**src/rtl/segment_recorder.sv**
```systemverilog
// segment_recorder: steers a qualified byte stream into up to four segment
// buffers of fixed length. A one-hot write strobe selects the buffer; the
// block can stop after one segment or rotate through the enabled segments.
// Arm low aborts a capture immediately and drops any pending write.
module segment_recorder #(
    parameter int LEN0 = 132,
    parameter int LEN1 = 121,
    parameter int LEN2 = 88,
    parameter int LEN3 = 55
) (
    input  logic       clk,
    input  logic       reset_n,
    input  logic       arm,
    input  logic       auto_mode,
    input  logic [3:0] ch_en,
    input  logic       sample_valid,
    input  logic [7:0] sample_in,
    output logic [3:0] wr_en,
    output logic [7:0] wr_addr,
    output logic [7:0] wr_data,
    output logic [1:0] active_ch,
    output logic       busy,
    output logic       seg_done
);

    typedef enum logic [1:0] {
        IDLE    = 2'd0,
        CAPTURE = 2'd1,
        HOLD    = 2'd2
    } state_t;

    // Terminal address of each segment (segment length minus one)
    localparam logic [7:0] LAST0 = 8'(LEN0 - 1);
    localparam logic [7:0] LAST1 = 8'(LEN1 - 1);
    localparam logic [7:0] LAST2 = 8'(LEN2 - 1);
    localparam logic [7:0] LAST3 = 8'(LEN3 - 1);

    state_t     state_reg;
    logic [7:0] cnt_reg;
    logic       terminal;

    function automatic logic [7:0] last_of(input logic [1:0] ch);
        logic [7:0] r;
        case (ch)
            2'd0:    r = LAST0;
            2'd1:    r = LAST1;
            2'd2:    r = LAST2;
            default: r = LAST3;
        endcase
        return r;
    endfunction

    // Lowest-index enabled segment; scanning downward leaves the lowest set bit
    function automatic logic [1:0] lowest_en(input logic [3:0] en);
        logic [1:0] r;
        r = 2'd0;
        for (int i = 3; i >= 0; i--) begin
            if (en[i]) r = 2'(i);
        end
        return r;
    endfunction

    // Round-robin successor: cur+1, cur+2, cur+3, then cur itself.
    // Scanning from the farthest offset down so the nearest enabled one wins.
    function automatic logic [1:0] next_en(input logic [1:0] cur, input logic [3:0] en);
        logic [1:0] r;
        logic [1:0] idx;
        r = cur;
        for (int k = 4; k >= 1; k--) begin
            idx = cur + k[1:0];
            if (en[idx]) r = idx;
        end
        return r;
    endfunction

    assign terminal = (cnt_reg == last_of(active_ch));

    // Capture FSM with registered write port, status and segment tracking
    always_ff @(posedge clk or negedge reset_n) begin
        if (!reset_n) begin
            state_reg <= IDLE;
            cnt_reg   <= 8'd0;
            wr_en     <= 4'd0;
            wr_addr   <= 8'd0;
            wr_data   <= 8'd0;
            active_ch <= 2'd0;
            busy      <= 1'b0;
            seg_done  <= 1'b0;
        end else begin
            // Strobes are single-cycle unless re-asserted below
            wr_en    <= 4'd0;
            seg_done <= 1'b0;
            case (state_reg)
                IDLE: begin
                    if (arm && (ch_en != 4'd0)) begin
                        active_ch <= lowest_en(ch_en);
                        cnt_reg   <= 8'd0;
                        state_reg <= CAPTURE;
                        busy      <= 1'b1;
                    end
                end
                CAPTURE: begin
                    if (!arm) begin
                        // Abort wins over any sample this cycle, including terminal
                        state_reg <= IDLE;
                        busy      <= 1'b0;
                        cnt_reg   <= 8'd0;
                    end else if (sample_valid) begin
                        wr_en   <= 4'b0001 << active_ch;
                        wr_addr <= cnt_reg;
                        wr_data <= sample_in;
                        if (terminal) begin
                            seg_done <= 1'b1;
                            cnt_reg  <= 8'd0;
                            if (auto_mode && (ch_en != 4'd0)) begin
                                active_ch <= next_en(active_ch, ch_en);
                            end else begin
                                state_reg <= HOLD;
                                busy      <= 1'b0;
                            end
                        end else begin
                            cnt_reg <= cnt_reg + 8'd1;
                        end
                    end
                end
                HOLD: begin
                    // Wait for arm to drop so a steady arm cannot re-trigger
                    if (!arm) state_reg <= IDLE;
                end
                default: begin
                    state_reg <= IDLE;
                    busy      <= 1'b0;
                end
            endcase
        end
    end

endmodule

```
**config.mk**
```make
export PLATFORM = asap7
export DESIGN_NAME = segment_recorder
export DESIGN_NICKNAME = d
export VERILOG_FILES = /design/src/rtl/segment_recorder.sv
export SDC_FILE = /design/constraint.sdc
export NUM_CORES = 1
export LEC_CHECK = 0
export BUFFER_PORTS_ARGS = -buffer_cell BUFx4_ASAP7_75t_R
export CORE_ASPECT_RATIO = 1.75
export CORE_MARGIN = 1.2
export CORE_UTILIZATION = 30
export CORNER = WC
export DETAILED_ROUTE_END_ITERATION = 10
export SYNTH_ARGS = -nofsm -noshare
export SYNTH_HDL_FRONTEND = slang
export SYNTH_SLANG_ARGS = --single-unit
```
**constraint.sdc**
```tcl
# times in ps, capacitances in fF
create_clock -name clk -period 630 [get_ports clk]
set_clock_uncertainty 15 [all_clocks]
set_input_delay 31.5 -clock clk [delete_from_list [all_inputs] [get_ports clk]]
set_output_delay 31.5 -clock clk [all_outputs]
set_load 1 [all_outputs]
```
==> results.md, run 1 <==
| Stage | Metric | Reported |
| --- | --- | --- |
| detailed routing | Router iterations before antenna repair | 3 |
| min path | Origin of the worst min-delay path | arm |
| cells and area | Inserted Diodes | 0 |
| cts | Clock tree sinks | 34 |
| yosys | Dominant synthesized flop cell | DFFASRHQNx1 |
| cts | Clock input transition at the sequential cells of the worst setup and hold paths | 30 ps |
| die | Initial standard-cell utilization of the core | 30.9% |
| pwr | Reported leakage power | 365 nW |
| run status | Outcome | finished, final reports clean |
| cells and area | Utilization of the core after routing | 40.8% |
| cts | Post-CTS resize count | 0 |
| yosys | Synth area leaders | DFFASRHQNx1, AND3x1, AO21x1 |
| place | Count of port buffers added during placement | 40 |
| yosys | Yosys cell types | 31 |
| min path | Class of the most critical hold timing path | in2reg |
| cells and area | Area Overhead vs Synth | 32.0% |
| yosys | #FFs+latches synth | 34 |
| cts | # H-tree levels | 2 |
| sta | Portion of the clock cycle consumed by the worst path in the final layout | 85.9% |
| worst setup path | CP endpoint kind | register |
| yosys | Post-synthesis sequential area ratio | 45.1% |
| cells and area | Final nets | 315 |
| cells and area | Area of the multi-input gates | 12.8 sq um |
| flow run | Max_cap viols | 0 |
| place | Sum of net half-perimeters after detailed placement | 441 um |
| die | Floorplan row count | 47 |
| sta | Final setup violation count | 0 |
| worst setup path | Worst endpoint required time | 665 ps |
| place | Global placer's final weighted congestion | 0.515 |
| pwr | Pwr/cell area | 6240 nW/um^2 |
| global route | Overall routing resource usage | 4.89% |
| global route | Wire length of the first global-routing pass | 937 um |
| detailed routing | Post-route DRC | 0 |
| worst setup path | Setup slack, reg-to-reg | 89 ps |
| cts | Maximum buffer depth of the clock tree | 2 |
| worst setup path | Worst endpoint data arrival time | 576 ps |
| detailed routing | Routed length on M4 | 26 um |
| worst setup path | Largest stage delay, worst path | 108 ps |
| yosys | Proportion of netlist area held by the largest area contributor | 45.1% |
| yosys | Most instantiated library cell after synthesis | INVx1 |
| pwr | Maximum ir drop on the vdd rail | 0.00113 V |
| global route | Maximum number of pins on one net before global-route repair | 35 |
| yosys | Average size of a mapped cell | 0.132 sq um |
| worst setup path | Cell depth of the worst flop-to-flop path | 7 |
| detailed routing | Final antenna-violating net count | 0 |
| sta | Setup repair after global routing missed its margin | no |
| die | Full die area | 150 sq um |
| detailed routing | Wire per inst | 1.47 um |
| detailed routing | Per-cell via count in the routed design | 5.36 |
| sta | Final min period | 541 ps |
| cts | Clock tree from TritonCTS | done |
| sta | Peak clock frequency supported by timing | 1.85 GHz |
| worst setup path | Setup crit start kind | register |
| cells and area | Share of layout cells above drive strength 1 | 34.1% |
| worst setup path | Series of cell instances along the critical path | INVx1 > AOI21x1 > OR5x2 > OR3x1 > OR3x1 > XNOR2x2 > AND2x2 |
| sta | Final Hold Viols | 0 |
| worst setup path | Endpoint of the worst-slack reg-to-reg timing path | cnt_reg[7]$_DFFE_PN0P_ |
| global route | Grt ovf | 0 |
| sta | Summed negative setup slack over all endpoints | 0 ps |
| min path | Terminating pin of the worst hold path | state_reg[1]$_DFFE_PN0P_ |
| yosys | Most numerous cell types in the synthesized netlist | INVx1, DFFASRHQNx1, AND3x1 |
| yosys | Yosys warns | 1 |
| worst setup path | Cell occurring most often along the worst timing path | OR3x1 |
| worst setup path | Slowest library cell on the worst path | DFFASRHQNx1 |
| detailed routing | Drt total wl | 576 um |
| die | CORE AREA | 92.5 sq um |
| die | Height of the die | 15.3 um |
| yosys | Summed instance area of the synthesized netlist | 28.6 sq um |
| cts | Number of buffers inserted during clock tree synthesis | 5 |
| yosys | Instance count of the mapped netlist | 217 |
| worst setup path | Cell type group with the largest total delay on the critical path | simple AND/OR/NAND/NOR gates |
| cts | Skew-Pair Late Insertion Delay | 79 ps |
| global route | Via count of the first global-routing pass | 2,073 |
| worst setup path | Critical path start-end classification | reg2reg |
| yosys | Cell type contributing the most total cell area after synthesis | DFFASRHQNx1 |
| sta | Transition at the pin with the smallest max-transition slack | 238 ps |
| min path | Worst Hold Depth | 3 |
| detailed routing | M2 Routed Length | 198 um |
| detailed routing | Routed wl M3 | 322 um |
| worst setup path | Crit path max fanout | 6 |
| sta | Count of pins over their slew limit | 0 |
| die | Number of placed I/O pins | 41 |
| worst setup path | Buffer and inverter count on the worst path | 1 |
| cells and area | FILL cells | 504 |
| detailed routing | Initial drt markers | 53 |
| cts | Cell at the root of the clock tree | BUFx4 |
| sta | Worst-case headroom to the max-slew limit | 25.6% |
| detailed routing | Total via count after detailed routing | 2,105 |
| cells and area | Sequential cell area | 12.9 sq um |
| yosys | Proportion of register bits with asynchronous set or reset after synthesis | 100% |
| detailed routing | Highest Signal Layer | M5 |
| worst setup path | Reg-to-Reg Start | state_reg[0]$_DFFE_PN0P_ |
| die | Horizontal die dimension | 9.78 um |
==> cells in the final DEF, fill, tap and decap left out, types with 2 or more instances in the layout <==
cell type,n
AND3x1,23
OA21x2,12
OR2x2,5
OA211x2,5
NOR3x1,2
NOR2x1,7
AO21x1,20
OR3x1,11
AND2x2,10
NAND2x1,13
AOI21x1,3
OAI21x1,3
TIEHIx1,34
AOI211x1,2
BUFx4,45
XNOR2x2,3
DFFASRHQNx1,34
AND4x1,2
BUFx2,14
INVx1,39
==> through the flow <==
| step | hold WS [ps] | instance area [sq um] | setup slack, ps | std cells | power (mW) |
|---|---|---|---|---|---|
| 2_1_floorplan | -11.7 | 30.0 | 124 | 250 | 0.162 |
| 3_3_place_gp | 50.1 | 35.9 | 101 | 374 | 0.198 |
| 3_5_place_dp | 49.9 | 35.9 | 96.5 | 374 | 0.199 |
| 4_1_cts | 2.14 | 37.6 | 89.9 | 391 | 0.237 |
| 5_1_grt | 3.92 | 37.7 | 73.2 | 393 | 0.246 |
| 6_report | 6.02 | 37.7 | 88.7 | 393 | 0.235 |
==> worst reg2reg max path: cells and delay by family, from the launching register on <==
family / cells / stage delay (ps)
XOR/XNOR: 1 / 46
AO/OA/AOI/OAI: 1 / 39
flip-flops: 1 / 108
AND/OR/NAND/NOR: 4 / 253
buffers and inverters: 1 / 52
==> power by group <==
part / leakage, nW / switching [mW] / internal [mW]
Clock: 16.7 / 0.0160 / 0.0217
Combinational: 274 / 0.0526 / 0.0646
Sequential: 74.8 / 0.0119 / 0.0683
Total: 365 / 0.0804 / 0.155
==> area by class of cell <==
cell class                      count  share of cell area, %
Clock buffer                        8                   2.55
Inverter                           40                   4.68
Multi-Input combinational cell    130                   34.0
Sequential cell                    34                   34.2
Tap cell                           94                   7.27
Tie cell                           34                   3.94
Timing Repair Buffer               53                   13.3
==> timing repair <==
item                      4_1_cts  5_1_grt
setup buffers                   0        0
hold buffers                    9        2
hold endpoints to repair       41        2
==> worst max path at each step <==
stage,from,end,slack [ps],cells past startpoint
6_report,state_reg[0]$_DFFE_PN0P_,cnt_reg[7]$_DFFE_PN0P_,89,7
5_1_grt,state_reg[0]$_DFFE_PN0P_,cnt_reg[7]$_DFFE_PN0P_,73,7
4_1_cts,state_reg[0]$_DFFE_PN0P_,cnt_reg[7]$_DFFE_PN0P_,90,7
3_5_place_dp,state_reg[0]$_DFFE_PN0P_,cnt_reg[7]$_DFFE_PN0P_,96,7
3_3_place_gp,state_reg[0]$_DFFE_PN0P_,cnt_reg[7]$_DFFE_PN0P_,101,7
2_1_floorplan,state_reg[0]$_DFFE_PN0P_,cnt_reg[7]$_DFFE_PN0P_,124,7
==> cell families after synthesis <==
logic type,share of synthesized area (%)
AOI/OAI and AO/OA,18.6
xor gates and xnor gates,1.68
buffers and inverters,9.80
DFF,45.1
other,0.153
and+or+nand+nor,24.7
==> per-layer routing <==
layer / vias up / track usage [%]
M1: 841 / -
M7: - / 0
M2: 1155 / 9.12
M4: 29 / 0.826
M5: 0 / 2.53
M6: 0 / 0
M3: 80 / 11.1
Note: power is estimated with default switching activity, not from simulation.
==> run 2: changes to the inputs <==
- CELL_PAD_IN_SITES_DETAIL_PLACEMENT: not set -> 0
- CELL_PAD_IN_SITES_GLOBAL_PLACEMENT: not set -> 1
- CORE_MARGIN: 1.2 -> 2
- PLACE_DENSITY_LB_ADDON: not set -> 0.1
==> results.md, run 2 (synthesized netlist as in run 1, its figures left out) <==
| Stage | Metric | Reported |
| --- | --- | --- |
| sta | Worst hold slack | 3.27 ps |
| cells and area | Inserted Diodes | 0 |
| pwr | Sequential group share of total power | 33.9% |
| cells and area | Final nets | 313 |
| detailed routing | Drt total wl | 653 um |
| cts | Clock tree from TritonCTS | done |
| detailed routing | Final antenna-violating net count | 0 |
| worst setup path | Slowest library cell on the worst path | DFFASRHQNx1 |
| min path | Class of the most critical hold timing path | in2reg |
| cts | Clock tree sinks | 34 |
| pwr | Switching pwr | 0.0819 mW |
| worst setup path | Cell occurring most often along the worst timing path | OR3x1 |
| global route | Grt ovf | 0 |
| cts | Cell at the root of the clock tree | BUFx4 |
| detailed routing | Wire per inst | 1.67 um |
| worst setup path | Crit path max fanout | 6 |
| sta | Final Hold Viols | 0 |
| sta | Setup repair after global routing missed its margin | no |
| cts | Maximum buffer depth of the clock tree | 2 |
| sta | Transition at the pin with the smallest max-transition slack | 236 ps |
| worst setup path | Worst endpoint data arrival time | 580 ps |
| pwr | Internal Pwr Total | 0.155 mW |
| place | Pre-CTS worst setup slack | 93.2 ps |
| cells and area | Area Overhead vs Synth | 31.5% |
| cells and area | Share of layout cells above drive strength 1 | 33.7% |
| die | Full die area | 192 sq um |
| pwr | Switching share of power | 34.6% |
| die | Initial standard-cell utilization of the core | 30.9% |
| global route | Via count of the first global-routing pass | 2,029 |
| cts | # H-tree levels | 2 |
| worst setup path | Critical path start-end classification | reg2reg |
| sta | Worst-case headroom to the max-slew limit | 26.3% |
| global route | Overall routing resource usage | 4.27% |
| worst setup path | Series of cell instances along the critical path | INVx1 > AOI21x1 > OR5x2 > OR3x1 > OR3x1 > XNOR2x2 > AND2x2 |
| cells and area | Post-layout instance count excluding filler cells | 391 |
| cts | Clock input transition at the sequential cells of the worst setup and hold paths | 32 ps |
| pwr | Part of the total power dissipated in combinational logic | 50.1% |
| die | Height of the die | 16.9 um |
| cts | Skew-Pair Late Insertion Delay | 79 ps |
| cts | Buffers inserted during post-CTS setup optimization | 0 |
| run status | Outcome | finished, final reports clean |
| sta | Final min period | 544 ps |
| place | Cell count after placement | 374 |
| global route | Maximum number of pins on one net before global-route repair | 35 |
| detailed routing | Total via count after detailed routing | 2,057 |
| worst setup path | Worst endpoint required time | 666 ps |
| sta | Summed negative setup slack over all endpoints | 0 ps |
| die | CORE AREA | 92.5 sq um |
| place | Global placer's final weighted congestion | 0.541 |
| detailed routing | Router iterations before antenna repair | 2 |
| place | Count of port buffers added during placement | 40 |
| sta | Setup WS post-layout | 86.0 ps |
| pwr | Pwr/cell area | 6310 nW/um^2 |
| worst setup path | CP endpoint kind | register |
| die | Floorplan row count | 47 |
| global route | Wire length of the first global-routing pass | 1.03 mm |
| pwr | Maximum ir drop on the vdd rail | 0.00142 V |
| cts | Number of buffers inserted during clock tree synthesis | 5 |
| die | Horizontal die dimension | 11.4 um |
| worst setup path | Setup crit start kind | register |
| worst setup path | Largest stage delay, worst path | 111 ps |
| sta | Peak clock frequency supported by timing | 1.84 GHz |
| flow run | Max_cap viols | 0 |
| cells and area | Most common cell after layout, fill and taps aside | BUFx4 |
| detailed routing | Initial drt markers | 45 |
| pwr | Reported leakage power | 364 nW |
| cells and area | FILL cells | 523 |
| sta | Portion of the clock cycle consumed by the worst path in the final layout | 86.3% |
| detailed routing | Per-cell via count in the routed design | 5.26 |
| cells and area | Most used cells in the layout excluding fill and tap cells | BUFx4, INVx1, DFFASRHQNx1, TIEHIx1, AND3x1 |
| detailed routing | Post-route DRC | 0 |
| sta | Count of pins over their slew limit | 0 |
| place | Sum of net half-perimeters after detailed placement | 511 um |
| pwr | Total power after layout | 0.237 mW |
| sta | Final setup violation count | 0 |
| die | Number of placed I/O pins | 41 |
| pwr | Clock power share | 16.0% |
-- run 2: cell types whose count changed in the layout (fill, tap and decap cells not counted), sizes merged --
| cell | change |
|---|---|
| BUF | -2 |
-- run 2: path summary, 6_finish.rpt --
check	from	to	slack (ps)	cells after the start
min in group asynchronous	reset_n	wr_data[0]$_DFFE_PN0P_	32	3
min	sample_in[2]	wr_data[2]$_DFFE_PN0P_	3	3
min reg2reg	wr_data[6]$_DFFE_PN0P_	wr_data[6]$_DFFE_PN0P_	87	2
max in group asynchronous	reset_n	wr_addr[0]$_DFFE_PN0P_	514	3
max	state_reg[0]$_DFFE_PN0P_	cnt_reg[7]$_DFFE_PN0P_	86	7
max reg2reg	state_reg[0]$_DFFE_PN0P_	cnt_reg[7]$_DFFE_PN0P_	86	7
-- run 2: power by group through the flow --
stage / clock [mW] / sequential (mW) / combinational, mW
2_1_floorplan: 0 / 0.0760 / 0.0863
3_3_place_gp: 0 / 0.0815 / 0.120
3_5_place_dp: 0 / 0.0815 / 0.119
4_1_cts: 0.0388 / 0.0804 / 0.121
5_1_grt: 0.0401 / 0.0816 / 0.126
6_report: 0.0379 / 0.0803 / 0.119
-- run 2: timing repair --
item / in CTS / in global routing
hold buffers: 9 / 0
resized for setup: 0 / 0
hold endpoints to repair: 41 / 0
-- run 2: critical path, delay by kind of cell, from the launching register on --
kind | cells | cell delay [ps]
and+or+nand+nor | 4 | 255
DFF | 1 | 111
buffers and inverters | 1 | 52
xor gates and xnor gates | 1 | 45
AOI/OAI and AO/OA | 1 | 37
-- run 2: final cells by class --
type / count / area, sq um / share of cell area [%]
sequential: 34 / 12.9 / 34.3
multi-input combinational: 130 / 12.8 / 34.2
timing repair buffer: 51 / 4.88 / 13.0
tap: 94 / 2.74 / 7.30
inverter: 40 / 1.76 / 4.70
tie: 34 / 1.49 / 3.96
clock buffer: 8 / 0.962 / 2.56
-- run 2: metrics by stage --
step           area, sq um  util [%]
4_1_cts               37.6      40.6
3_5_place_dp          35.9      38.8
5_1_grt               37.6      40.6
6_report              37.6      40.6
2_1_floorplan         30.0         -
3_3_place_gp          35.9      38.8
-- run 2: metal layers --
metal | GRT usage (%) | wire length [um] | up-vias
M1 | - | - | 837
M2 | 7.75 | 224 | 1123
M3 | 9.56 | 353 | 69
M4 | 1.22 | 34 | 28
M5 | 2.00 | 39 | 0
M6 | 0 | 0 | 0
M7 | 0 | 0 | -
==> run 3: changes to the inputs <==
- CTS_BUF_LIST: not set -> BUFx4_ASAP7_75t_R BUFx8_ASAP7_75t_R
==> results.md, run 3 (synthesized netlist as in run 1, its figures left out) <==
| Stage | Metric | Reported |
| --- | --- | --- |
| run status | Outcome | finished, final reports clean |
| die | Height of the die | 16.9 um |
| detailed routing | Initial drt markers | 47 |
| worst setup path | Critical path start-end classification | reg2reg |
| global route | Via count of the first global-routing pass | 2,027 |
| worst setup path | Setup crit start kind | register |
| die | Number of placed I/O pins | 41 |
| global route | Overall routing resource usage | 4.28% |
| global route | Wire length of the first global-routing pass | 1.04 mm |
| detailed routing | Post-route DRC | 0 |
| place | Count of port buffers added during placement | 40 |
| pwr | Reported leakage power | 361 nW |
| cts | Clock input transition at the sequential cells of the worst setup and hold paths | 32 ps |
| sta | Setup WS post-layout | 85.8 ps |
| worst setup path | Slowest library cell on the worst path | DFFASRHQNx1 |
| worst setup path | Largest stage delay, worst path | 111 ps |
| pwr | Pwr/cell area | 6230 nW/um^2 |
| flow run | Max_cap viols | 0 |
| detailed routing | Per-cell via count in the routed design | 5.34 |
| worst setup path | Worst endpoint required time | 666 ps |
| worst setup path | Endpoint of the worst-slack reg-to-reg timing path | cnt_reg[7]$_DFFE_PN0P_ |
| die | Full die area | 192 sq um |
| sta | Final setup violation count | 0 |
| cells and area | Utilization of the core after routing | 40.5% |
| worst setup path | Crit path max fanout | 6 |
| die | CORE AREA | 92.5 sq um |
| worst setup path | Worst setup path start | state_reg[0]$_DFFE_PN0P_ |
| detailed routing | Router iterations before antenna repair | 2 |
| cts | Clock tree sinks | 34 |
| cells and area | Inserted Diodes | 0 |
| min path | Class of the most critical hold timing path | in2reg |
| sta | Portion of the clock cycle consumed by the worst path in the final layout | 86.4% |
| worst setup path | Reg-to-Reg Start | state_reg[0]$_DFFE_PN0P_ |
| detailed routing | Total via count after detailed routing | 2,086 |
| sta | Worst-case headroom to the max-slew limit | 26.5% |
| cells and area | Final nets | 313 |
| place | Pre-CTS worst setup slack | 93.2 ps |
| worst setup path | Series of cell instances along the critical path | INVx1 > AOI21x1 > OR5x2 > OR3x1 > OR3x1 > XNOR2x2 > AND2x2 |
| worst setup path | CP endpoint kind | register |
| place | Cell count after placement | 374 |
| cells and area | Most used cells in the layout excluding fill and tap cells | BUFx4, INVx1, DFFASRHQNx1, TIEHIx1, AND3x1 |
| place | Global placer's final weighted congestion | 0.541 |
| worst setup path | Cell occurring most often along the worst timing path | OR3x1 |
| detailed routing | Final antenna-violating net count | 0 |
| pwr | Maximum ir drop on the vdd rail | 0.00111 V |
| place | Sum of net half-perimeters after detailed placement | 511 um |
| min path | Terminating pin of the worst hold path | wr_data[2]$_DFFE_PN0P_ |
| global route | Grt ovf | 0 |
| global route | Maximum number of pins on one net before global-route repair | 35 |
| detailed routing | Drt total wl | 655 um |
| cts | Buffers inserted during post-CTS setup optimization | 0 |
| pwr | Total power after layout | 0.233 mW |
| sta | Count of pins over their slew limit | 0 |
| die | Floorplan row count | 47 |
| sta | Summed negative setup slack over all endpoints | 0 ps |
| sta | Final min period | 544 ps |
| die | Horizontal die dimension | 11.4 um |
| min path | Origin of the worst min-delay path | sample_in[2] |
| worst setup path | Worst endpoint data arrival time | 581 ps |
| sta | Transition at the pin with the smallest max-transition slack | 235 ps |
| cts | Skew-Pair Late Insertion Delay | 79 ps |
| cells and area | Share of layout cells above drive strength 1 | 33.7% |
| sta | Final Hold Viols | 0 |
| cts | # H-tree levels | 2 |
| cts | Clock tree from TritonCTS | done |
| sta | Peak clock frequency supported by timing | 1.84 GHz |
| sta | Setup repair after global routing missed its margin | no |
| worst setup path | Cell depth of the worst flop-to-flop path | 7 |
| cells and area | Post-layout instance count excluding filler cells | 391 |
| cts | Cell at the root of the clock tree | BUFx4 |
| cts | Number of buffers inserted during clock tree synthesis | 5 |
| cells and area | Area Overhead vs Synth | 31.1% |
| min path | Worst Hold Depth | 3 |
| cells and area | Most common cell after layout, fill and taps aside | BUFx4 |
| cts | Post-CTS resize count | 0 |
| worst setup path | Setup slack, reg-to-reg | 86 ps |
| detailed routing | Wire per inst | 1.68 um |
| die | Initial standard-cell utilization of the core | 30.9% |
| cts | Maximum buffer depth of the clock tree | 2 |
## run 3: routing by layer
layer,GRT usage [%],vias to the layer above,wire length (um)
M1,-,837,-
M2,7.83,1154,226
M3,9.53,67,355
M4,1.22,28,33
M5,2.00,0,39
M6,0,0,0
M7,0,-,0
## run 3: power by group
group | leakage, nW | switching, mW | internal (mW) | total [mW]
Combinational | 272 | 0.0540 | 0.0645 | 0.119
Sequential | 74.8 | 0.0119 | 0.0683 | 0.0803
Clock | 13.9 | 0.0163 | 0.0179 | 0.0342
Total | 361 | 0.0822 | 0.151 | 0.233
## run 3: layout make-up
type | count | area [sq um]
tie cells | 34 | 1.49
fillers | 522 | 55.1
clock buffers | 7 | 0.787
inverters | 40 | 1.76
multi-input cells | 130 | 12.8
repair buffers | 51 | 4.88
well taps | 94 | 2.74
flip-flops and latches | 34 | 12.9
clock inverters | 1 | 0.0583
## run 3: worst max-delay path, delay by kind of cell (launching register included)
kind            cells  cell delay, ps
compound gates      1              38
xor+xnor            1              45
buf+inv             1              52
flops               1             111
simple gates        4             254
## run 3: metrics by stage
stage	hold WS, ps	cell area, sq um
after floorplan	-11.7	30.0
after global placement	49.3	35.9
after detailed placement	50.8	35.9
after CTS	1.59	37.4
after global routing	0.472	37.4
final	2.92	37.4
## run 3: timing repair
item,CTS,global route
endpoints found under the hold margin,41,0
endpoints found under the setup margin,0,0
hold buffers,9,0
## run 3: how the worst max path moves through the flow
| stage | cells after the start | end |
|---|---|---|
| CTS | 7 | cnt_reg[7]$_DFFE_PN0P_ |
| detailed placement | 7 | cnt_reg[7]$_DFFE_PN0P_ |
| floorplan | 7 | cnt_reg[7]$_DFFE_PN0P_ |
| global placement | 7 | cnt_reg[7]$_DFFE_PN0P_ |
| finish | 7 | cnt_reg[7]$_DFFE_PN0P_ |
| global route | 7 | cnt_reg[6]$_DFFE_PN0P_ |
